===== src/rtl/ps2_cmd_seq.sv =====
// Host-side PS/2 command sequencer: sends a one- or two-byte command, waits for the ACK,
// resends the byte on RESEND, and emits exactly one done or error pulse per accepted command.
//   state    | meaning
//   IDLE     | waiting for cmd_req
//   SEND     | selected byte on din, waiting for tx_idle before strobing wr_ps2
//   WAIT_TX  | frame in flight, waiting for tx_done_tick (timed)
//   WAIT_ACK | waiting for the device reply byte (timed)
module ps2_cmd_seq #(
    parameter int TIMEOUT_CYCLES = 2_000_000,
    parameter int MAX_RETRY      = 3
) (
    input  logic       clk_i,
    input  logic       reset_n_i,
    input  logic       cmd_req_i,
    input  logic [7:0] cmd_byte_i,
    input  logic       has_arg_i,
    input  logic [7:0] arg_byte_i,
    input  logic       tx_idle_i,
    input  logic       tx_done_tick_i,
    input  logic       rx_done_tick_i,
    input  logic [7:0] rx_dout_i,
    output logic       wr_ps2_o,
    output logic [7:0] din_o,
    output logic       busy_o,
    output logic       cmd_done_tick_o,
    output logic       cmd_err_tick_o,
    output logic [1:0] err_code_o
);

    localparam int TW = (TIMEOUT_CYCLES > 1) ? $clog2(TIMEOUT_CYCLES) : 1;
    localparam int RW = (MAX_RETRY > 0) ? $clog2(MAX_RETRY + 1) : 1;
    localparam logic [TW-1:0] TO_LAST   = TW'(TIMEOUT_CYCLES - 1);
    localparam logic [RW-1:0] RETRY_MAX = RW'(MAX_RETRY);

    localparam logic [1:0] S_IDLE     = 2'd0;
    localparam logic [1:0] S_SEND     = 2'd1;
    localparam logic [1:0] S_WAIT_TX  = 2'd2;
    localparam logic [1:0] S_WAIT_ACK = 2'd3;

    localparam logic [7:0] RX_ACK    = 8'hFA;
    localparam logic [7:0] RX_RESEND = 8'hFE;

    localparam logic [1:0] ERR_TIMEOUT = 2'b01;
    localparam logic [1:0] ERR_RETRY   = 2'b10;
    localparam logic [1:0] ERR_REPLY   = 2'b11;

    logic [1:0]    state_q, state_d;
    logic          byte_sel_q, byte_sel_d;
    logic [RW-1:0] retry_q, retry_d;
    logic [TW-1:0] cnt_q, cnt_d;
    logic [7:0]    cmd_q, cmd_d;
    logic [7:0]    arg_q, arg_d;
    logic          has_arg_q, has_arg_d;
    logic          wr_q, wr_d;
    logic          done_q, done_d;
    logic          err_q, err_d;
    logic [1:0]    err_code_q, err_code_d;

    always_comb begin
        state_d    = state_q;
        byte_sel_d = byte_sel_q;
        retry_d    = retry_q;
        cnt_d      = cnt_q;
        cmd_d      = cmd_q;
        arg_d      = arg_q;
        has_arg_d  = has_arg_q;
        wr_d       = 1'b0;
        done_d     = 1'b0;
        err_d      = 1'b0;
        err_code_d = err_code_q;

        case (state_q)
            S_IDLE: begin
                if (cmd_req_i) begin
                    cmd_d      = cmd_byte_i;
                    arg_d      = arg_byte_i;
                    has_arg_d  = has_arg_i;
                    byte_sel_d = 1'b0;
                    retry_d    = '0;
                    state_d    = S_SEND;
                end
            end
            S_SEND: begin
                if (tx_idle_i) begin
                    wr_d    = 1'b1;
                    cnt_d   = '0;
                    state_d = S_WAIT_TX;
                end
            end
            S_WAIT_TX: begin
                if (tx_done_tick_i) begin
                    cnt_d   = '0;
                    state_d = S_WAIT_ACK;
                end else if (cnt_q == TO_LAST) begin
                    err_d      = 1'b1;
                    err_code_d = ERR_TIMEOUT;
                    state_d    = S_IDLE;
                end else begin
                    cnt_d = cnt_q + TW'(1);
                end
            end
            S_WAIT_ACK: begin
                // A reply landing on the timeout cycle still counts as a reply.
                if (rx_done_tick_i) begin
                    if (rx_dout_i == RX_ACK) begin
                        if (!byte_sel_q && has_arg_q) begin
                            byte_sel_d = 1'b1;
                            retry_d    = '0;
                            state_d    = S_SEND;
                        end else begin
                            done_d  = 1'b1;
                            state_d = S_IDLE;
                        end
                    end else if (rx_dout_i == RX_RESEND) begin
                        if (retry_q < RETRY_MAX) begin
                            retry_d = retry_q + RW'(1);
                            state_d = S_SEND;
                        end else begin
                            err_d      = 1'b1;
                            err_code_d = ERR_RETRY;
                            state_d    = S_IDLE;
                        end
                    end else begin
                        err_d      = 1'b1;
                        err_code_d = ERR_REPLY;
                        state_d    = S_IDLE;
                    end
                end else if (cnt_q == TO_LAST) begin
                    err_d      = 1'b1;
                    err_code_d = ERR_TIMEOUT;
                    state_d    = S_IDLE;
                end else begin
                    cnt_d = cnt_q + TW'(1);
                end
            end
            default: state_d = S_IDLE;
        endcase
    end

    always_ff @(posedge clk_i or negedge reset_n_i) begin
        if (!reset_n_i) begin
            state_q    <= S_IDLE;
            byte_sel_q <= 1'b0;
            retry_q    <= '0;
            cnt_q      <= '0;
            cmd_q      <= 8'h00;
            arg_q      <= 8'h00;
            has_arg_q  <= 1'b0;
            wr_q       <= 1'b0;
            done_q     <= 1'b0;
            err_q      <= 1'b0;
            err_code_q <= 2'b00;
        end else begin
            state_q    <= state_d;
            byte_sel_q <= byte_sel_d;
            retry_q    <= retry_d;
            cnt_q      <= cnt_d;
            cmd_q      <= cmd_d;
            arg_q      <= arg_d;
            has_arg_q  <= has_arg_d;
            wr_q       <= wr_d;
            done_q     <= done_d;
            err_q      <= err_d;
            err_code_q <= err_code_d;
        end
    end

    assign wr_ps2_o        = wr_q;
    assign din_o           = byte_sel_q ? arg_q : cmd_q;
    assign busy_o          = (state_q != S_IDLE);
    assign cmd_done_tick_o = done_q;
    assign cmd_err_tick_o  = err_q;
    assign err_code_o      = err_code_q;

endmodule


===== config.mk =====
export PLATFORM = ihp-sg13g2
export DESIGN_NAME = ps2_cmd_seq
export DESIGN_NICKNAME = d
export VERILOG_FILES = /design/src/rtl/ps2_cmd_seq.sv
export SDC_FILE = /design/constraint.sdc
export NUM_CORES = 1
export LEC_CHECK = 0
export ABC_CLOCK_PERIOD_IN_PS = 1400
export BUFFER_PORTS_ARGS = -buffer_cell sg13g2_buf_4
export CORE_MARGIN = 25
export CORE_UTILIZATION = 35
export DETAILED_ROUTE_END_ITERATION = 10
export GPL_TIMING_DRIVEN = 0
export PLACE_DENSITY_LB_ADDON = 0.15
export REMOVE_ABC_BUFFERS = 1
export SLEW_MARGIN = 20
export SYNTH_ARGS = -nofsm -noshare
export SYNTH_HDL_FRONTEND = slang
export SYNTH_SLANG_ARGS = --single-unit

===== constraint.sdc =====
create_clock -name clk_i -period 1.4 [get_ports clk_i]
set_input_delay 0.28 -clock clk_i [delete_from_list [all_inputs] [get_ports clk_i]]
set_output_delay 0.28 -clock clk_i [all_outputs]
set_load 0.02 [all_outputs]

==> results of run 1 <==
==> metal layers <==
layer   wire (microns)  track usage  vias to the layer above
Metal5               0            0                        -
Metal4             110            0                        0
Metal3            4270       0.0767                       19
Metal2            4760        0.119                      959
Metal1               -            -                     1131
==> state kept, by name, summed over array words and instances, names as in the netlist, 2 cells and up <==
| register | count |
|---|---|
| retry_q | 2 |
| state_q | 2 |
| cnt_q | 21 |
| arg_q | 8 |
| cmd_q | 8 |
| err_code_o | 2 |
==> path summary, 6_finish.rpt <==
path	endpoint	slack [ns]	cells past startpoint
min	byte_sel_q	0.20	2
max	cnt_q[12]	0.05	9
max reg2reg	cnt_q[12]	0.05	9
max in group asynchronous	cmd_q[2]	0.47	4
min reg2reg	err_code_o[1]	0.31	2
min in group asynchronous	cnt_q[7]	0.36	2
==> stage by stage <==
stage / worst slack (ns) / instance area [sq um]
global placement: -0.143 / 5120
finish: 0.0452 / 5590
detailed placement: -0.428 / 5300
CTS: -0.00700 / 5520
global route: -0.0127 / 5590
floorplan: 0.188 / 4480
==> final cells by class <==
cell class,instances,area share
inverters,14,0.0136
clock buffers,9,0.0234
flip-flops and latches,48,0.422
multi-input cells,184,0.370
repair buffers,75,0.172
==> timing repair <==
| action | in CTS | in global routing |
|---|---|---|
| resized for setup | 15 | 7 |
| endpoints found under the setup margin | 23 | 8 |
| setup buffers | 3 | 5 |
| pin swaps | 2 | 6 |
==> layout by cell type, fill, tap and decap left out, types with 7 or more instances in the layout <==
| cell | netlist | final |
|---|---|---|
| dfrbpq_1 | 48 | 44 |
| or4_1 | 12 | 12 |
| buf_1 | 5 | 22 |
| inv_1 | 14 | 14 |
| a21oi_1 | 13 | 13 |
| o21ai_1 | 27 | 27 |
| nand4_1 | 7 | 7 |
| mux2_1 | 27 | 27 |
| nand3_1 | 14 | 14 |
| nand2_1 | 23 | 23 |
| and2_1 | 7 | 7 |
| nor2_1 | 8 | 8 |
| buf_4 | 3 | 57 |
==> logic make-up (layout without fill, tap and decap cells) <==
kind of cell           Yosys count  count (layout)  share of synthesized area
and+or+nand+nor                106             106                      0.229
AOI/OAI and AO/OA               51              51                      0.109
DFF                             48              48                      0.508
buffers and inverters           29              98                     0.0475
muxes                           27              27                      0.106
==> power by group through the flow <==
stage,clock (uW),sequential (uW),combinational (uW)
3_3_place_gp,0,2510,1040
3_5_place_dp,0,2470,1150
4_1_cts,559,2450,1200
5_1_grt,610,2480,1330
6_report,534,2450,1200
2_1_floorplan,0,2480,651
==> critical path: stages, from the launching register on <==
cell      delay, ns
dfrbpq_2       0.20
buf_8          0.08
buf_8          0.08
and3_2         0.11
buf_8          0.08
or4_1          0.26
buf_8          0.10
buf_4          0.08
or4_1          0.18
o21ai_1        0.05
==> results.md, run 1 <==
* Global-route wire length before repair at 14400 microns
* Top-area cell type share of the netlist area at 0.508
* Unique masters post-synth at 29
* Final slew viol count at 0
* CTS sink count at 48
* Crit path launch type: flip-flop
* Hold buffer count at CTS at 0
* Critical Path Source: state_q[1]
* Psw at 996 uW
* Number of tapcells at 0
* Clk_skew at 0.00640 ns
* Yosys reg bits at 48
* Worst Min Path Start: cmd_req_i
* Most area-hungry cell type in the Yosys netlist: dfrbpq_1
* Largest cells by area after synthesis: dfrbpq_1, mux2_1, o21ai_1, or4_1, nand2_1
* Fmax at 738 MHz
* PnR Total Power at 4190 uW
* Worst-margin pin slew at 0.401 ns
* Syn Inst Count at 261
* Worst vdd ir at 8.13 mV
* Crit-path max FO at 8
* Clock buffer depth at 2
* Drt wl/cell at 27.7 microns
* Post-layout util at 0.432
* Root buf cell: buf_4
* Reg2reg start: state_q[1]
* Detail Placement HPWL at 7140 microns
* Core Area at 13000 sq um
* Routed Antenna Nets at 0
* Min Tclk post-route at 1.35 ns
* CTS H-tree lvls at 3
* Setup TNS at 0 ns
* Via Count at 2109
* Logic pwr share at 0.287
* Power per cell area at 749 nW/um^2
* Crit path kind: flip-flop to flip-flop
* Crit. End Element: flip-flop
* Vias in the first global route at 2236
* Largest net degree at the start of global routing at 9
* Tcrit/Tclk final at 0.968
* DRT iter0 DRCs at 87
* IO Pins at 45
* Initial antenna violation count at 0
* Synth warnings at 1
* Total GRT Usage at 0.0478
* Die span in x at 165 microns
* Gr ovfl total at 0
* Worst min path class: primary input to flip-flop
* Later-pin clock latency in the skew report at 0.23 ns
* Final Non-Filler Cells at 330
* Slew headroom at 0.840
* # diodes at 0
* Crit path DAT at 1.46 ns
* Hold slack at 0.197 ns
* Final nets at 363
* Die height at 165 microns
* Prevailing post-synth register cell: dfrbpq_1
* Endpoints failing setup at 0
* Sequential-to-total area share from yosys stat at 0.508
* DRC at 0
* Post-Route WL at 9140 microns
* Clk network pwr share at 0.128
* Top-count cell post-synth: dfrbpq_1
* Sw Share at 0.238
* Internal at 3190 uW
* Cell Rows at 30
* Inst Count DP at 314
* Synth top cells by count: dfrbpq_1, mux2_1, o21ai_1
* Die Area at 27200 sq um
* Placer Congestion at 0.482
* Multi-input gate area at 2070 sq um
* Fillers at 796
* Part of the power in registers at 0.586
* Post-Synthesis Cell Area at 4630 sq um
* Syn avg cell area at 17.7 sq um
* Share of layout cells above drive strength 1 at 0.215
* Final hold vios at 0
* Vias per cell at 6.39
* Register area at 2360 sq um
* Drt pass-1 iters at 4
* Pleak at 0.492 uW
* Initial Util at 0.357
* Port-buffer cells at 44
* Max_cap viols at 0
* Worst path required time at 1.50 ns
* TritonCTS Buffers at 9
* TritonCTS clock tree: built
* Outcome: complete, no violations
* Clk slew on worst S/H paths at 0.05 ns
* Unrepaired setup endpoints after global routing: true
* Max-fanout violation count at 0
* Layout area overhead at 20.9%
Power figures use the tool's default switching activity.
==> run 2, diff against run 1 <==
--- a/config.mk
+++ b/config.mk
@@ -5,6 +5,7 @@
 export SDC_FILE = /design/constraint.sdc
 export NUM_CORES = 1
 export LEC_CHECK = 0
+export ABC_AREA = 1
 export ABC_CLOCK_PERIOD_IN_PS = 1400
 export BUFFER_PORTS_ARGS = -buffer_cell sg13g2_buf_4
 export CORE_MARGIN = 25
==> run 2 against run 1 <==
  * The run now ends with negative setup slack unresolved
  * Via count decreased by 7.1%
  * Clock-buffer cell count unchanged
  * Die area shrank 4.3%
  * Global-route usage down 0.27 points
  * Sequential power about the same
  * Wire length is 9.7% lower
  * Critical path depth is 1 higher
  * Sequential share of layout area up 1.4 points
==> results.md, run 2 <==
* CTS sink count at 48 (unchanged)
* Max_cap viols at 0 (unchanged)
* Port-buffer cells at 44 (unchanged)
* TritonCTS Buffers at 9 (unchanged)
* Most frequent cells in the layout: buf_4, dfrbpq_1, inv_1
* Fin area at 5420 sq um (-3.1%)
* Worst min path class: primary input to flip-flop
* Prevailing post-synth register cell: dfrbpq_1
* Outcome: finished with violations
* Later-pin clock latency in the skew report at 0.23 ns (about the same)
* Pleak at 0.446 uW (-9.4%)
* TritonCTS clock tree: built
* Die Area at 26000 sq um (-4.3%)
* Initial antenna violation count at 0 (unchanged)
* Largest Register: cnt_q
* Final hold vios at 0 (unchanged)
* Syn avg cell area at 16.7 sq um (-5.8%)
* Root buf cell: buf_4
* Die span in x at 161 microns (-2.2%)
* GR peak layer: Metal2
* Sw Share at 0.249 (+0.0117)
* Endpoints failing setup at 3 (+3)
* Tcrit/Tclk final at 1.02 (+0.0502)
* Largest net degree at the start of global routing at 9 (unchanged)
* Slew headroom at 0.903 (+0.0629)
* Logic pwr share at 0.313 (+0.026)
* Metal3 Usage GRT at 0.0709 (-0.00579)
* Placer Congestion at 0.513 (+6.3%)
* Yosys reg bits at 48 (unchanged)
* DRC at 0 (unchanged)
* Hold slack at 0.210 ns (+0.0128 ns)
* DRT iter0 DRCs at 116 (+33%)
* Clock buffer depth at 2 (unchanged)
* WP buf/inv at 0 (-5)
* Number of tapcells at 0 (unchanged)
* Crit-path slowest cell: dfrbpq_2
* Total GRT Usage at 0.0450 (-0.00274)
* Hold buffer count at CTS at 0 (unchanged)
* Detail Placement HPWL at 6280 microns (-12%)
* Crit path launch type: flip-flop
* Min Tclk post-route at 1.43 ns (+0.0703 ns)
* Vias per cell at 5.73 (-10%)
* Crit-path max FO at 4 (-4)
* Crit path DAT at 1.54 ns (+0.08 ns)
* Clk slew on worst S/H paths at 0.05 ns (about the same)
* Worst vdd ir at 6.76 mV (-17%)
* Worst-margin pin slew at 0.243 ns (-0.158 ns)
* PnR Total Power at 4370 uW (+4.4%)
* Internal at 3280 uW (+2.8%)
* Grt Metal2 use at 0.114 (-0.00510)
* Violated checks: negative setup slack
* Global-route wire length before repair at 13100 microns (-8.9%)
* Top-area cell type share of the netlist area at 0.542 (+0.0333)
* Post-DP Area at 5040 sq um (-4.9%)
* Max-fanout violation count at 0 (unchanged)
* Crit path kind: flip-flop to flip-flop
* Syn Inst Count at 260 (-0.38%)
* Clk network pwr share at 0.122 (-0.006)
* Worst slack, placed at -0.260 ns (+0.168 ns)
* Most area-hungry cell type in the Yosys netlist: dfrbpq_1
* Final nets at 375 (+3.3%)
* Sequential-to-total area share from yosys stat at 0.542 (+0.0333)
* Max incr delay on CP at 0.20 ns (-0.06 ns)
* Routed Antenna Nets at 0 (unchanged)
* Cell Rows at 29 (-3.3%)
* IO Pins at 45 (unchanged)
* Crit. End Element: flip-flop
* Unique masters post-synth at 25 (-14%)
* Metal4 usage at 0 (unchanged)
* Synth warnings at 1 (unchanged)
* Power per cell area at 807 nW/um^2 (+7.8%)
* Psw at 1090 uW (+9.6%)
* Final slew viol count at 0 (unchanged)
* Layout area overhead at 24.7%
* Setup ws final at -0.0250 ns (-0.0703 ns)
* Top-count cell post-synth: dfrbpq_1
* Vias in the first global route at 2081 (-6.9%)
* CTS H-tree lvls at 3 (unchanged)
* # diodes at 0 (unchanged)
* Clk_skew at 0.00354 ns (-0.00286 ns)
* Largest register FFs at 21 (unchanged)
* Via Count at 1960 (-7.1%)
* Synth top cells by count: dfrbpq_1, inv_1, nor2_1
* Fmax at 702 MHz (-4.9%)
* Setup TNS at -0.0539 ns (-0.0539 ns)
* Largest cells by area after synthesis: dfrbpq_1, mux2_1, inv_1, o21ai_1, nor2_1
* Gr ovfl total at 0 (unchanged)
* Die height at 161 microns (-2.2%)
* Top delay family on crit path: simple AND/OR/NAND/NOR gates
* Post-Synthesis Cell Area at 4340 sq um (-6.2%)
* Drt pass-1 iters at 4 (unchanged)
* Most common cell after layout, fill and taps aside: buf_4
* Worst path required time at 1.52 ns (+0.02 ns)
* Unrepaired setup endpoints after global routing: true
* Share of layout cells above drive strength 1 at 0.254 (+0.0392)
* Post-Route WL at 8250 microns (-9.7%)
* Drt wl/cell at 24.1 microns (-13%)
* Part of the power in registers at 0.566 (-0.020)
* CP cell instances: nand2_2 -> nor3_2 -> nand4_1 -> nor3_2 -> nand4_1 -> nor3_2 -> nand2_2 -> nor2_2 -> nor2_2 -> nor2_2
* Core Area at 12200 sq um (-6.2%)
* Initial Util at 0.357 (about the same)
* Fillers at 752 (-5.5%)
* Largest registers: cnt_q: 21 flops, arg_q: 8 flops, cmd_q: 8 flops
run 2: repair_timing:
action / CTS / global route
setup buffers: 15 / 9
endpoints found under the setup margin: 17 / 26
gates resized for setup: 11 / 15
pin swaps: 13 / 15
run 2: final timing paths:
kind | slack [ns] | startpoint | end | depth (start not counted)
setup / recovery | -0.03 | cnt_q[1] | cnt_q[15] | 10
hold / removal | 0.21 | tx_idle_i | wr_ps2_o | 3
setup reg to reg | -0.03 | cnt_q[1] | cnt_q[15] | 10
hold reg to reg | 0.31 | retry_q[1] | retry_q[1] | 2
max in group asynchronous | 0.65 | reset_n_i | cmd_q[5] | 3
min in group asynchronous | 0.41 | reset_n_i | cnt_q[20] | 2
run 2: final cells by class:
type	count	area [sq um]	area share
clock buffer	9	131	0.0241
timing repair buffer	78	896	0.165
multi-input combinational	164	1790	0.331
inverter	43	238	0.0439
sequential	48	2360	0.436
run 2: tightest hold or removal path, stage by stage:
cell,delay [ns]
buf_4,0.06
inv_1,0.04
nor2_1,0.04
run 2: logic make-up after synthesis:
group,synth area share
AOI/OAI and AO/OA,0.0815
xor gates and xnor gates,0.0100
buffers and inverters,0.0627
DFF,0.542
muxes,0.104
and+or+nand+nor,0.200
run 2: power by group through the flow:
stage	logic [uW]	clock network (uW)	registers, uW
global route	1520	609	2510
floorplan	803	0	2490
finish	1370	532	2470
detailed placement	1340	0	2500
CTS	1390	554	2470
global placement	1290	0	2520
run 2: layer usage:
layer | vias to the layer above | wire length (microns)
Metal1 | 1073 | -
Metal2 | 862 | 4550
Metal3 | 25 | 3610
Metal4 | 0 | 86
Metal5 | - | 0
run 2: stage by stage:
stage,cells,util
2_1_floorplan,255,-
3_3_place_gp,299,0.407
3_5_place_dp,312,0.415
4_1_cts,335,0.436
5_1_grt,342,0.446
6_report,342,0.446
==> run 3, diff against run 2 <==
--- a/config.mk
+++ b/config.mk
@@ -8,12 +8,14 @@
 export ABC_AREA = 1
 export ABC_CLOCK_PERIOD_IN_PS = 1400
 export BUFFER_PORTS_ARGS = -buffer_cell sg13g2_buf_4
+export CORE_ASPECT_RATIO = 0.8
 export CORE_MARGIN = 25
 export CORE_UTILIZATION = 35
 export DETAILED_ROUTE_END_ITERATION = 10
 export GPL_TIMING_DRIVEN = 0
 export PLACE_DENSITY_LB_ADDON = 0.15
 export REMOVE_ABC_BUFFERS = 1
+export SKIP_LAST_GASP = 1
 export SLEW_MARGIN = 20
 export SYNTH_ARGS = -nofsm -noshare
 export SYNTH_HDL_FRONTEND = slang
==> run 3 against run 2 <==
  * The run now ends clean
  * Setup slack gained 0.049 ns
  * Final area fell by 0.13%
  * Critical path depth did not move
  * Cell count did not move
  * Largest power group unchanged
==> results.md, run 3 (synthesis results as in run 2) <==
* Outcome: complete, no violations
* Crit path DAT at 1.50 ns (-0.04 ns)
* Initial antenna violation count at 0 (unchanged)
* Number of tapcells at 0 (unchanged)
* Worst min path class: primary input to flip-flop
* Setup TNS at 0 ns (+0.0539 ns)
* Reg2reg start: cnt_q[2]
* Worst path required time at 1.52 ns (about the same)
* Via Count at 1885 (-3.8%)
* Worst-margin pin slew at 0.248 ns (+0.00503 ns)
* Die span in x at 175 microns (+8.1%)
* Crit-path max FO at 4 (unchanged)
* Gr ovfl total at 0 (unchanged)
* Tcrit/Tclk final at 0.983 (-0.0349)
* Final hold vios at 0 (unchanged)
* Drt wl/cell at 24.4 microns (+1.3%)
* IO Pins at 45 (unchanged)
* CTS sink count at 48 (unchanged)
* Max-fanout violation count at 0 (unchanged)
* TritonCTS clock tree: built
* Hold slack at 0.220 ns (+0.0103 ns)
* Fmax at 727 MHz (+3.5%)
* CTS H-tree lvls at 3 (unchanged)
* Final slew viol count at 0 (unchanged)
* Worst Min Path Start: tx_idle_i
* Pleak at 0.421 uW (-5.5%)
* Die Area at 26100 sq um (+0.26%)
* Detail Placement HPWL at 6390 microns (+1.7%)
* Global-route wire length before repair at 13100 microns (-0.66%)
* Final Non-Filler Cells at 342 (unchanged)
* Largest Register: cnt_q
* Root buf cell: buf_4
* WP buf/inv at 2 (+2)
* TritonCTS Buffers at 9 (unchanged)
* Drt pass-1 iters at 4 (unchanged)
* Later-pin clock latency in the skew report at 0.23 ns (about the same)
* Crit path kind: flip-flop to flip-flop
* Top delay family on crit path: simple AND/OR/NAND/NOR gates
* Post-Route WL at 8360 microns (+1.3%)
* Port-buffer cells at 44 (unchanged)
* Max incr delay on CP at 0.20 ns (about the same)
* DRC at 0 (unchanged)
* Endpoints failing setup at 0 (-3)
* Layout area overhead at 24.6%
* Slew headroom at 0.901 (-0.00201)
* Most frequent cells in the layout: buf_4, dfrbpq_1, inv_1
* DRT iter0 DRCs at 48 (-59%)
* Placer Congestion at 0.525 (+2.4%)
* Worst vdd ir at 11.7 mV (+73%)
* Clk_skew at 0.00565 ns (+0.00210 ns)
* Max_cap viols at 0 (unchanged)
* Largest registers: cnt_q: 21 flops, arg_q: 8 flops, cmd_q: 8 flops
* Cell Rows at 25 (-14%)
* CP cell instances: inv_2 -> nor3_2 -> nand4_1 -> buf_1 -> nor3_2 -> nand4_1 -> nor3_2 -> nand4_1 -> nand2_1 -> nor2_2
* Crit-path slowest cell: dfrbpq_2
* Fillers at 704 (-6.4%)
* Vias in the first global route at 2113 (+1.5%)
* # diodes at 0 (unchanged)
* Power per cell area at 810 nW/um^2 (+0.35%)
* Core Area at 11700 sq um (-3.7%)
* Total GRT Usage at 0.0443 (-0.000667)
* Initial Util at 0.371 (+0.0138)
* Critical Path Source: cnt_q[2]
* Clock buffer depth at 2 (unchanged)
* Routed Antenna Nets at 0 (unchanged)
* Largest net degree at the start of global routing at 9 (unchanged)
* Share of layout cells above drive strength 1 at 0.257 (+0.00292)
* Final nets at 375 (unchanged)
* Unrepaired setup endpoints after global routing: true
* Min Tclk post-route at 1.38 ns (-0.0488 ns)
* Largest register FFs at 21 (unchanged)
* Most common cell after layout, fill and taps aside: buf_4
* Crit. End Element: flip-flop
* Crit path launch type: flip-flop
* Vias per cell at 5.51 (-3.8%)
* Inst Count DP at 312 (unchanged)
* Clk slew on worst S/H paths at 0.05 ns (about the same)
* Die height at 150 microns (-7.3%)
run 3: cell types whose count changed in the layout (fill, tap and decap cells not counted):
cell,delta
buf_1,-2
buf_2,+2
inv_1,-2
inv_2,+2
nand2_1,+1
nand2_2,-1
nor2_1,+1
nor2_2,-1
nor3_1,+1
nor3_2,-1
run 3: layout make-up:
cell class / instances / area (sq um) / area share
flip-flops and latches: 48 / 2360 / 0.436
multi-input cells: 164 / 1780 / 0.328
repair buffers: 78 / 900 / 0.166
inverters: 43 / 241 / 0.0446
clock buffers: 9 / 131 / 0.0242
run 3: worst paths after layout:
check	endpoint	slack [ns]	depth (start not counted)
worst min register to register	retry_q[1]	0.31	2
worst max-delay path	cnt_q[15]	0.02	10
min in group asynchronous	cmd_q[5]	0.39	2
worst max register to register	cnt_q[15]	0.02	10
worst min-delay path	wr_ps2_o	0.22	3
max in group asynchronous	arg_q[2]	0.58	3
run 3: metrics by stage:
stage / setup slack, ns / instance area, sq um / power [uW] / utilization
after floorplan: -0.140 / 4310 / 3290 / -
after global placement: -0.444 / 4940 / 3800 / 0.422
after detailed placement: -0.265 / 5040 / 3830 / 0.431
after CTS: -0.0578 / 5270 / 4400 / 0.450
after global routing: -0.105 / 5410 / 4640 / 0.462
final: 0.0238 / 5410 / 4380 / 0.462
run 3: routing by layer:
layer   track usage  routed length (microns)  up-vias
Metal5            0                        3        -
Metal4            0                        3        2
Metal3       0.0760                     3770        3
Metal2        0.105                     4580      814
Metal1            -                        -     1066
run 3: tightest hold or removal path: stages:
cell    delay [ns]
buf_4         0.06
inv_1         0.04
nor2_1        0.04
run 3: repair_timing:
| item | in CTS | in global routing |
|---|---|---|
| hold buffers | 0 | 0 |
| setup buffers | 12 | 11 |
| resized for setup | 5 | 22 |
| setup endpoints to repair | 15 | 26 |
| pin swaps | 10 | 15 |
run 3: power breakdown:
part           switching [uW]  total [uW]  internal (uW)
logic                     676        1380            700
clock network             301         538            237
registers                 121        2470           2350
total                    1100        4380           3280
